`config.mk`:
```
export PLATFORM = ihp-sg13g2
export DESIGN_NAME = mc_control_fsm
export DESIGN_NICKNAME = d
export VERILOG_FILES = /design/src/rtl/mc_control_fsm.sv
export SDC_FILE = /design/constraint.sdc
export NUM_CORES = 1
export LEC_CHECK = 0
export ABC_AREA = 1
export BUFFER_PORTS_ARGS = -buffer_cell sg13g2_buf_2
export CORE_UTILIZATION = 46
export CTS_BUF_LIST = sg13g2_buf_16
export CTS_CLUSTER_SIZE = 5
export DETAILED_ROUTE_END_ITERATION = 12
export PLACE_DENSITY = 0.69
export RECOVER_POWER = 50
export SLEW_MARGIN = 0
export SYNTH_ARGS = -nofsm -noshare
export SYNTH_HDL_FRONTEND = slang
export SYNTH_SLANG_ARGS = --single-unit
export TNS_END_PERCENT = 30
```
`constraint.sdc`:
```
create_clock -name clk -period 3.4 [get_ports clk]
set_clock_uncertainty 0.2 [all_clocks]
set_input_delay 0.34 -clock clk [delete_from_list [all_inputs] [get_ports clk]]
set_output_delay 0.34 -clock clk [all_outputs]
set_load 0.01 [all_outputs]
```
`src/rtl/mc_control_fsm.sv`:
```
// mc_control_fsm: multicycle control sequencer for the 64-bit datapath.
// Walks each instruction through fetch/decode/execute/memory/writeback,
// drives the alu selects and every write enable, counts retired
// instructions and flags undefined opcodes.
module mc_control_fsm #(
  parameter int COUNT_W = 32
) (
  input  logic               clk,
  input  logic               rst_n,
  input  logic [3:0]         opcode,
  input  logic [2:0]         funct,
  input  logic               zero,
  input  logic               mem_ready,
  output logic [2:0]         ALU_Op,
  output logic               alu_src_a,
  output logic [1:0]         alu_src_b,
  output logic [1:0]         pc_src,
  output logic               pc_write,
  output logic               ir_write,
  output logic               reg_write,
  output logic               mem_read,
  output logic               mem_write,
  output logic               iord,
  output logic               mem_to_reg,
  output logic               reg_dst,
  output logic               retire,
  output logic [COUNT_W-1:0] instr_count,
  output logic               illegal
);

  localparam logic [3:0] OP_R    = 4'd0;
  localparam logic [3:0] OP_ADDI = 4'd1;
  localparam logic [3:0] OP_LD   = 4'd2;
  localparam logic [3:0] OP_ST   = 4'd3;
  localparam logic [3:0] OP_BEQ  = 4'd4;
  localparam logic [3:0] OP_JMP  = 4'd5;

  typedef enum logic [3:0] {
    S_FETCH, S_DECODE, S_EXEC_R, S_EXEC_I, S_ALUWB, S_MEMADR,
    S_MEMRD, S_MEMWB, S_MEMWR, S_BRANCH, S_JUMP
  } state_t;

  state_t state, state_nxt;
  logic   ill_set;

  // State register; reset parks the machine in FETCH.
  always_ff @(posedge clk or negedge rst_n) begin
    if (!rst_n) state <= S_FETCH;
    else        state <= state_nxt;
  end

  // Next-state and control decode; outputs forced low while reset is held
  // so an aborted instruction cannot write anything.
  always_comb begin
    state_nxt  = state;
    ALU_Op     = 3'd0;
    alu_src_a  = 1'b0;
    alu_src_b  = 2'd0;
    pc_src     = 2'd0;
    pc_write   = 1'b0;
    ir_write   = 1'b0;
    reg_write  = 1'b0;
    mem_read   = 1'b0;
    mem_write  = 1'b0;
    iord       = 1'b0;
    mem_to_reg = 1'b0;
    reg_dst    = 1'b0;
    retire     = 1'b0;
    ill_set    = 1'b0;
    case (state)
      S_FETCH: begin
        mem_read  = 1'b1;
        alu_src_b = 2'd1;
        if (mem_ready) begin
          ir_write  = 1'b1;
          pc_write  = 1'b1;
          state_nxt = S_DECODE;
        end
      end
      S_DECODE: begin
        alu_src_b = 2'd3;
        case (opcode)
          OP_R:         state_nxt = S_EXEC_R;
          OP_ADDI:      state_nxt = S_EXEC_I;
          OP_LD, OP_ST: state_nxt = S_MEMADR;
          OP_BEQ:       state_nxt = S_BRANCH;
          OP_JMP:       state_nxt = S_JUMP;
          default: begin
            state_nxt = S_FETCH;
            ill_set   = 1'b1;
          end
        endcase
      end
      S_EXEC_R: begin
        alu_src_a = 1'b1;
        ALU_Op    = funct;
        state_nxt = S_ALUWB;
      end
      S_EXEC_I: begin
        alu_src_a = 1'b1;
        alu_src_b = 2'd2;
        state_nxt = S_ALUWB;
      end
      S_ALUWB: begin
        reg_write = 1'b1;
        reg_dst   = (opcode == OP_R);
        retire    = 1'b1;
        state_nxt = S_FETCH;
      end
      S_MEMADR: begin
        alu_src_a = 1'b1;
        alu_src_b = 2'd2;
        state_nxt = (opcode == OP_LD) ? S_MEMRD : S_MEMWR;
      end
      S_MEMRD: begin
        mem_read = 1'b1;
        iord     = 1'b1;
        if (mem_ready) state_nxt = S_MEMWB;
      end
      S_MEMWB: begin
        reg_write  = 1'b1;
        mem_to_reg = 1'b1;
        retire     = 1'b1;
        state_nxt  = S_FETCH;
      end
      S_MEMWR: begin
        mem_write = 1'b1;
        iord      = 1'b1;
        if (mem_ready) begin
          retire    = 1'b1;
          state_nxt = S_FETCH;
        end
      end
      S_BRANCH: begin
        alu_src_a = 1'b1;
        ALU_Op    = 3'd1;
        pc_src    = 2'd1;
        pc_write  = zero;
        retire    = 1'b1;
        state_nxt = S_FETCH;
      end
      S_JUMP: begin
        pc_src    = 2'd2;
        pc_write  = 1'b1;
        retire    = 1'b1;
        state_nxt = S_FETCH;
      end
      default: state_nxt = S_FETCH;
    endcase
    if (!rst_n) begin
      ALU_Op     = 3'd0;
      alu_src_a  = 1'b0;
      alu_src_b  = 2'd0;
      pc_src     = 2'd0;
      pc_write   = 1'b0;
      ir_write   = 1'b0;
      reg_write  = 1'b0;
      mem_read   = 1'b0;
      mem_write  = 1'b0;
      iord       = 1'b0;
      mem_to_reg = 1'b0;
      reg_dst    = 1'b0;
      retire     = 1'b0;
      ill_set    = 1'b0;
    end
  end

  // Retired-instruction counter (free-running wrap) and sticky illegal flag.
  always_ff @(posedge clk or negedge rst_n) begin
    if (!rst_n) begin
      instr_count <= '0;
      illegal     <= 1'b0;
    end else begin
      if (retire)  instr_count <= instr_count + COUNT_W'(1);
      if (ill_set) illegal     <= 1'b1;
    end
  end

endmodule

```
Word level (Yosys, flattened, before mapping). Cells that the tools add are included.

Bits in registers: 37. Input port bits: 11. Logic and storage cells: 70. Output and inout port bits: 50.

Reduce and logical (&&, ||, !) cells: 12. Equal/unequal tests: 18. $add $sub $neg: 1. Mux-type cells: 36.

Operator list (count): adder 32 x 1 -> 32 bit (second input constant) (1); == test 4 x 3 -> 1 bit (second input constant) (6); one-hot mux 4 bit (6 select lines) (1); two-way mux 1 bit (22); one-hot mux 4 bit (5 select lines) (1); == test 4 x 2 -> 1 bit (second input constant) (4); two-way mux 4 bit (4); == test 4 bit (second input constant) (3); OR reduction 2 bit (6); == test 4 x 1 -> 1 bit (second input constant) (2); zero test 4 bit (2); OR reduction 4 bit (2); != test 2 bit (second input constant) (3); one-hot mux 2 bit (3 select lines) (1); one-hot mux 3 bit (2 select lines) (1); OR reduction 6 bit (1); two-way mux 2 bit (2); one-hot mux 2 bit (2 select lines) (1); two-way mux 3 bit (1); one-hot mux 1 bit (3 select lines) (1); AND reduction 3 bit (1); one-hot mux 1 bit (2 select lines) (1).

Logic depth before layout (Yosys ltp). Gate-level depths: netlist of the first run.

Depth after elaboration: 5. Mapped depth: 13. Mapped depth without buffers: 13.

Worst setup path after synthesis of the first run. No wires, ideal clock.

Path kind: input to register. Start: in rst_n. End: reg instr_count[24]. Data required time: 3076 ps. Path buffers: 0. Stages on the path: 11. Data arrival time: 1723 ps. Library setup time: 124 ps. Path slack: 1354 ps. Cell sequence: nand2_1 nor2b_2 nand3_1 nand2_2 nand4_1 nor3_2 nand4_1 nor3_2 nand3_1 nor2b_2 xor2_1.

Longest elaborated chain between the ends: 1.

Ends and longest elaborated chain: from (decl) (line 9) `input logic rst_n,`; two-way mux 1 bit (line 150) `if (!rst_n) begin`; named net retire (line 26) `output logic retire,`; to (signal assigned) (line 174) `if (retire) instr_count <= instr_count + COUNT_W'(1);`; to (decl) (line 27) `output logic [COUNT_W-1:0] instr_count,`.

The timed path passes the listed nets, and every way through them passes these cells. A chain may end at the register's enable or synchronous reset.

Worst setup path in the final report of the first run.
Start: in rst_n. End: reg instr_count[30].

Longest elaborated chain between the ends: 1.

Ends and longest elaborated chain (line): two-way mux 1 bit (150).

No other way between the ends.

==> results of run 1 <==
[final timing paths]
path | startpoint | slack (ns) | to | cells after the start
worst max-delay path | rst_n | 0.99 | instr_count[30] | 13
worst min-delay path | illegal | 0.08 | illegal | 1
worst max register to register | state[1] | 1.17 | instr_count[30] | 12
worst min register to register | illegal | 0.08 | illegal | 1
max in group asynchronous | rst_n | 2.15 | instr_count[19] | 3
min in group asynchronous | rst_n | 0.31 | state[3] | 1
[per-stage QoR]
stage	hold slack, ns	cell area [sq um]	utilization [%]	worst slack [ns]	cells
finish	0.07592	4375	61.22	0.9933	291
global route	0.09630	4375	61.22	0.7219	291
CTS	0.08278	4436	62.09	1.071	291
detailed placement	0.07853	4012	56.15	0.8905	279
global placement	0.06793	4012	56.15	1.035	279
floorplan	0.08541	3431	-	1.354	214
[logic make-up (layout without fill, tap and decap cells)]
group | after synthesis | in the layout | synth area share, %
xor+xnor | 24 | 24 | 10.15
flops | 37 | 37 | 52.83
compound gates | 23 | 23 | 6.187
simple gates | 93 | 93 | 24.70
buf+inv | 37 | 114 | 6.134
[worst register-to-register path, stage delays in order, from the launching register on]
cell and delay, ns:
dfrbpq_1 0.27, nor2_2 0.10, nand2_1 0.04, nand3_1 0.11, nand2_2 0.09, nand4_1 0.21
nor3_2 0.18, nand4_1 0.24, nor3_2 0.25, nand3_1 0.22, nor3_2 0.10, nor2b_1 0.06
nor2_1 0.04
[flip-flops by register name (all words and copies together) (netlist names)]
signal,count
illegal,1
instr_count,32
state,4
[cells in the final DEF, fill, tap and decap left out, drive strengths merged]
cell type and count:
a21o 1, a21oi 14, and2 1, and4 1
buf 74, dfrbpq 37, inv 40, nand2 20
nand2b 2, nand3 12, nand4 8, nor2 21
nor2b 12, nor3 15, nor4 1, o21ai 8
xnor2 16, xor2 8
[report_power, final]
| group | internal [mW] | switching, mW |
|---|---|---|
| clock | 0.386 | 0.140 |
| sequential | 0.641 | 0.0280 |
| combinational | 0.0683 | 0.102 |
[synth_stat cells, drive strengths merged]
cell type	number	area share (%)
nor3	15	4.8
xor2	8	3.4
nor2b	12	3.4
nand4	8	2.5
nand2	20	4.5
nor2	21	4.7
a21oi	14	3.7
and2	1	0.32
dfrbpq	37	53
nand3	12	3.2
a21o	1	0.37
xnor2	16	6.8
and4	1	0.42
inv	37	6.1
o21ai	8	2.1
nand2b	2	0.53
nor4	1	0.32
[metal layers]
layer   routed length [microns]  global-route usage (%)  up-vias
Metal3                     2716                   9.779       11
Metal5                        0                       0        -
Metal4                       53                 0.09693        0
Metal1                        -                       -      872
Metal2                     3497                   15.90      664
[area by class of cell]
class | instances | area [sq um]
Clock buffer | 9 | 408.2
Sequential cell | 37 | 1813
Inverter | 37 | 210.5
Fill cell | 402 | 2771
Clock inverter | 3 | 16.33
Timing Repair Buffer | 65 | 518.9
Multi-Input combinational cell | 140 | 1408
==> summary.md, run 1 <==
| Metric | Value |
|---|---|
| Antenna diode count | 0 |
| Leak | 196.0 nW |
| Antenna violations before repair | 0 |
| Tap cells | 0 |
| Fin crit period | 2.407 ns |
| Slowest stage delay, CP | 0.25 ns |
| Vias in the first global route | 1,682 |
| CTS max path bufs | 2 |
| Fin crit share | 70.78% |
| Detail Placement HPWL | 5.148 mm |
| CP endpoint kind | flop |
| HP Class | reg -> reg |
| Routed Antenna Nets | 0 |
| Post-CTS resize count | 0 |
| # nets final | 301 |
| Crit path max fanout | 8 |
| Max-capacitance violation count | 0 |
| Via count | 1,547 |
| I/O Buffers | 60 |
| Pwr Total | 1.365 mW |
| Crit-path leading delay family | simple AND/OR/NAND/NOR gates |
| First-pass GRT wire length | 10.14 mm |
| Ys Warns | 1 |
| CTS Buf Count | 9 |
| Setup Fix Bufs, Post-CTS | 0 |
| Final hold vios | 0 |
| IO Pins | 61 |
| Clk root buf | buf_16 |
| Via density | 5.316 |
| Die height | 121.4 microns |
| Crit Path Class | in -> reg |
| Outcome | completed |
| Crit-path cells | buf_1 -> inv_1 -> nor2_2 -> o21ai_1 -> nand2_2 -> nand4_1 -> nor3_2 -> nand4_1 -> nor3_2 -> nand3_1 -> nor3_2 -> nor2b_1 -> nor2_1 |
| Largest net degree at the start of global routing | 9 |
| CP most frequent cell | nor3_2 |
| Clock transition at path regs | 0.02 ns |
| Hold buffers post-CTS | 0 |
| Latest clock arrival within the worst-skew pair | 0.16 ns |
| Worst Setup Start Kind | input port |
| Register area share after synthesis | 52.83% |
| Syn avg cell area | 16.03 sq um |
| Mapped cell area | 0.003431 sq mm |
| Clock sink count | 37 |
| Congestion Overflow GR | 0 |
| Peak VDD IR | 2.610 mV |
| Per-cell routed wire length | 21.53 microns |
| DR pass1 iterations | 4 |
| GPL Wtd Cong | 0.4982 |
| CTS H-tree lvls | 3 |
| Library cells used by synthesis | 23 |
| Die area | 0.01473 sq mm |
| Share of cells above drive strength 1 | 17.18% |
| Area Overhead vs Synth | 27.50% |
| Worst Path Buf+Inv | 2 |
| TritonCTS clock tree | built |
| Initial Util | 48.02% |
| Syn Nets | 225 |
| Fmax | 0.4155 GHz |
| Pwr Density | 312.0 mW/mm^2 |
| #FFs+latches synth | 37 |
| DRC | 0 |
| Critical Path AT | 2.25 ns |
| Final setup viols | 0 |
| Mapped Cells | 214 |
| Slew Viols, Final | 0 |
| Total core area | 0.007145 sq mm |
| Die width | 121.4 microns |
| Max-fanout violation count | 0 |
| Data required time of the worst path | 3.24 ns |
| WL final | 6.266 mm |
| Rows | 22 |
| Relative slew slack | 89.54% |
| CP max-delay cell | nor3_2 |
| Setup tns final | 0 ns |
| RSZ-0062 raised after global routing | no |
| Starting DRC count in detailed routing | 42 |
| Total track usage | 6.262% |
| Slew @ Worst Pin | 0.2623 ns |
Note: power is estimated with default switching activity, not from simulation.
==> run 2: changes to the inputs <==
- clock period: 3.4 -> 2.4 ns (I/O delays scaled with it)
==> summary.md, run 2 (same netlist as run 1, synthesis figures left out) <==
| Metric | Value |
|---|---|
| Outcome | completed |
| Routed Antenna Nets | 0 |
| Cell Area, Placed | 0.004019 sq mm |
| Latest clock arrival within the worst-skew pair | 0.16 ns |
| Per-cell routed wire length | 20.75 microns |
| Final worst slack | 0.2143 ns |
| Clock sink count | 37 |
| I/O Buffers | 60 |
| Slew Viols, Final | 0 |
| Metal4 WL | 144 microns |
| Data required time of the worst path | 2.24 ns |
| Area Overhead vs Synth | 29.09% |
| DR pass1 iterations | 5 |
| Pre-CTS setup slack | 0.03082 ns |
| Antenna violations before repair | 0 |
| Final hold vios | 0 |
| Antenna diode count | 0 |
| Largest net degree at the start of global routing | 9 |
| Die height | 121.4 microns |
| Hold buffers post-CTS | 0 |
| Setup tns final | 0 ns |
| Via count | 1,587 |
| Fillcell total | 394 |
| Total track usage | 6.276% |
| DRC | 0 |
| Sequential share of power | 49.0% |
| WL Metal2 | 3.267 mm |
| Die area | 0.01473 sq mm |
| Vias in the first global route | 1,655 |
| Pwr Density | 436.0 mW/mm^2 |
| Starting DRC count in detailed routing | 39 |
| CTS max path bufs | 2 |
| Congestion Overflow GR | 0 |
| Total core area | 0.007145 sq mm |
| Max reg flops | 32 |
| Internal power | 1.552 mW |
| Detail Placement HPWL | 4.993 mm |
| Metal3 WL | 2.729 mm |
| Final Cell Area | 0.004429 sq mm |
| Via density | 5.361 |
| Commonest cells after routing, fill and taps aside | buf_1, inv_1, dfrbpq_1 |
| IO Pins | 61 |
| Top reg by flops | instr_count |
| Initial Util | 48.02% |
| Commonest non-fill, non-tap cell in the layout | buf_1 |
| Largest registers | instr_count x32, state x4, illegal x1 |
| First-pass GRT wire length | 9.964 mm |
| CP endpoint kind | flop |
| Relative slew slack | 88.82% |
| Post-CTS resize count | 0 |
| CTS H-tree lvls | 3 |
| WL final | 6.141 mm |
| Hold WS | 0.07546 ns |
| Rows | 22 |
| Worst Setup Start Kind | input port |
| Utilization after layout | 61.99% |
| HP Class | reg -> reg |
| Final setup viols | 0 |
| Slew @ Worst Pin | 0.2802 ns |
| Fmax | 0.4575 GHz |
| Clock transition at path regs | 0.02 ns |
| Max-fanout violation count | 0 |
| Max-capacitance violation count | 0 |
| Crit Path Class | in -> reg |
| Critical Path AT | 2.03 ns |
| Share of cells above drive strength 1 | 17.57% |
| CTS Buf Count | 9 |
| Power share of the combinational group | 12.4% |
| # nets final | 306 |
| Setup Fix Bufs, Post-CTS | 0 |
| Switch Pwr | 379.1 uW |
| Leak | 194.5 nW |
| Die width | 121.4 microns |
| Fin crit share | 91.07% |
| Peak VDD IR | 4.883 mV |
| Fin crit period | 2.186 ns |
| GPL Wtd Cong | 0.4938 |
| Clk network pwr share | 38.5% |
| Crit path max fanout | 7 |
| Switching Share | 19.63% |
| TritonCTS clock tree | built |
| Tap cells | 0 |
| Clk root buf | buf_16 |
| RSZ-0062 raised after global routing | no |
[run 2: worst max-delay path, stage by stage]
cell and delay [ns]:
buf_1 0.15, nand2_1 0.10, nor2b_2 0.06, nand3_1 0.13, nand2_2 0.09, nand4_1 0.21
nor3_2 0.20, nand4_1 0.15, buf_2 0.12, nor3_2 0.11, buf_8 0.11, nand3_1 0.16
nor3_2 0.10, nor2b_1 0.05, nor2_1 0.04
[run 2: metrics by stage]
step / total power [mW] / cells
finish: 1.931 / 296
global route: 2.014 / 296
CTS: 1.957 / 292
detailed placement: 1.206 / 280
global placement: 1.207 / 280
floorplan: 1.098 / 214
[run 2: path summary, 6_finish.rpt]
kind	slack, ns	to	start	cells past startpoint
setup / recovery	0.21	instr_count[30]	rst_n	15
hold / removal	0.08	instr_count[31]	instr_count[31]	1
setup reg to reg	0.22	instr_count[30]	state[1]	14
hold reg to reg	0.08	instr_count[31]	instr_count[31]	1
max in group asynchronous	1.31	instr_count[22]	rst_n	3
min in group asynchronous	0.17	instr_count[9]	rst_n	1
[run 2: cell type report]
class | count | area, sq um | share of cell area [%]
Sequential cell | 37 | 1813 | 40.93
Multi-Input combinational cell | 140 | 1408 | 31.79
Timing Repair Buffer | 70 | 573.4 | 12.95
Clock buffer | 9 | 408.2 | 9.218
Inverter | 37 | 210.5 | 4.752
Clock inverter | 3 | 16.33 | 0.3687
[run 2: layer usage]
layer	track usage [%]	share of wire, %	vias up
Metal4	0.3231	2.3	0
Metal3	9.704	44	22
Metal5	0	0	-
Metal2	15.83	53	675
Metal1	-	-	890
[run 2: power by group through the flow]
| stage | registers [mW] | clock network [mW] | logic [mW] |
|---|---|---|---|
| 2_1_floorplan | 0.954 | 0 | 0.144 |
| 3_3_place_gp | 0.954 | 0 | 0.253 |
| 3_5_place_dp | 0.954 | 0 | 0.253 |
| 4_1_cts | 0.948 | 0.756 | 0.253 |
| 5_1_grt | 0.954 | 0.782 | 0.278 |
| 6_report | 0.947 | 0.744 | 0.240 |
==> run 3: changes to the inputs <==
- CTS_CLUSTER_SIZE: 5 -> not set
- GPL_TIMING_DRIVEN: not set -> 0
==> summary.md, run 3 (same netlist as run 1, synthesis figures left out) <==
| Metric | Value |
|---|---|
| Per-cell routed wire length | 20.92 microns |
| Leak | 190.1 nW |
| Commonest cells after routing, fill and taps aside | buf_1, inv_1, dfrbpq_1 |
| Via density | 5.128 |
| Largest net degree at the start of global routing | 9 |
| Hold Path End | illegal |
| I/O Buffers | 60 |
| Tap cells | 0 |
| Max-fanout violation count | 0 |
| CP endpoint kind | flop |
| CTS max path bufs | 2 |
| Die area | 0.01473 sq mm |
| Latest clock arrival within the worst-skew pair | 0.16 ns |
| # nets final | 315 |
| Hold path start | illegal |
| Area Overhead vs Synth | 31.41% |
| Rows | 22 |
| Top reg by flops | instr_count |
| Largest registers | instr_count x32, state x4, illegal x1 |
| Clock sink count | 37 |
| Slew @ Worst Pin | 0.2675 ns |
| R2r worst-path depth | 14 |
| Final hold vios | 0 |
| Crit Path Class | in -> reg |
| Utilization after layout | 63.10% |
| Die height | 121.4 microns |
| Clock transition at path regs | 0.02 ns |
| Via count | 1,564 |
| Hold Crit Depth | 1 |
| Detail Placement HPWL | 5.091 mm |
| Max-capacitance violation count | 0 |
| First-pass GRT wire length | 10.12 mm |
| DR pass1 iterations | 4 |
| Data required time of the worst path | 2.24 ns |
| Worst Setup Start Kind | input port |
| Fin crit share | 94.36% |
| Fin crit period | 2.265 ns |
| Max reg flops | 32 |
| Critical Path AT | 2.10 ns |
| DRC | 0 |
| Total core area | 0.007145 sq mm |
| Relative slew slack | 89.33% |
| Total track usage | 6.283% |
| Initial Util | 48.02% |
| Final Cell Area | 0.004509 sq mm |
| CTS Buf Count | 9 |
| Slew Viols, Final | 0 |
| Final setup viols | 0 |
| Starting DRC count in detailed routing | 40 |
| Crit path max fanout | 8 |
| Share of cells above drive strength 1 | 20.33% |
| Routed Antenna Nets | 0 |
| R2r setup slk | 0.30 ns |
| Hold buffers post-CTS | 0 |
| Antenna diode count | 0 |
| TritonCTS clock tree | built |
| HP Class | reg -> reg |
| Vias in the first global route | 1,688 |
| Antenna violations before repair | 0 |
| WL final | 6.380 mm |
| GPL Wtd Cong | 0.4962 |
| Critical R2R Launch | state[1] |
| Pwr Density | 430.2 mW/mm^2 |
| IO Pins | 61 |
| Outcome | completed |
| CTS H-tree lvls | 3 |
| Commonest non-fill, non-tap cell in the layout | buf_1 |
| Cell Area, Placed | 0.004026 sq mm |
| Congestion Overflow GR | 0 |
| Die width | 121.4 microns |
| Clk root buf | buf_16 |
| Peak VDD IR | 4.515 mV |
| Worst flop-to-flop path endpoint | instr_count[30] |
| Fmax | 0.4416 GHz |
[run 3: layer usage]
layer	share of wire [%]	GRT usage, %	routed length, microns
Metal5	0	0	0
Metal4	1.1	0.09693	70
Metal3	44	9.828	2781
Metal2	55	15.93	3529
[run 3: how the worst max path moves through the flow]
stage,startpoint,to,slack (ns)
after floorplan,rst_n,instr_count[24],0.45
after global placement,rst_n,instr_count[30],-0.42
after detailed placement,rst_n,instr_count[30],-0.33
after CTS,rst_n,instr_count[30],0.02
after global routing,rst_n,instr_count[30],-0.06
final,rst_n,instr_count[30],0.14
[run 3: what timing repair did]
item	4_1_cts	5_1_grt
resized for setup	1	1
pin swaps	2	7
setup endpoints to repair	7	10
setup buffers	3	9
[run 3: cell type report]
type | count | area (sq um)
Clock buffer | 9 | 408.2
Clock inverter | 3 | 16.33
Fill cell | 393 | 2636
Inverter | 37 | 210.5
Multi-Input combinational cell | 140 | 1408
Sequential cell | 37 | 1813
Timing Repair Buffer | 79 | 653.2
[run 3: through the flow]
step | TNS, ns | setup WS, ns | instances | total power [mW] | hold WS [ns]
after detailed placement | -2.061 | -0.3327 | 281 | 1.208 | 0.07861
after CTS | 0 | 0.02490 | 296 | 1.961 | 0.07984
after global routing | -0.1036 | -0.06407 | 305 | 2.015 | 0.1013
final | 0 | 0.1355 | 305 | 1.940 | 0.07797
after global placement | -3.086 | -0.4216 | 274 | 1.202 | 0.07023
after floorplan | 0 | 0.4537 | 214 | 1.098 | 0.08541
[run 3: where the power goes]
| group | internal [mW] | total (mW) | switching [mW] |
|---|---|---|---|
| Combinational | 0.0980 | 0.244 | 0.146 |
| Clock | 0.547 | 0.749 | 0.201 |
| Sequential | 0.908 | 0.947 | 0.0390 |
| Total | 1.55 | 1.94 | 0.387 |
[run 3: worst max-delay path: stages]
cell and delay [ns]:
buf_2 0.06, buf_1 0.12, buf_4 0.15, inv_1 0.09
nor2_2 0.08, o21ai_1 0.11, nand2_2 0.11, nand4_1 0.24
nor3_2 0.17, nand4_1 0.16, nor3_2 0.12, buf_2 0.12
nand3_1 0.09, buf_4 0.10, nor3_2 0.06, nor2b_1 0.05
nor2_1 0.05
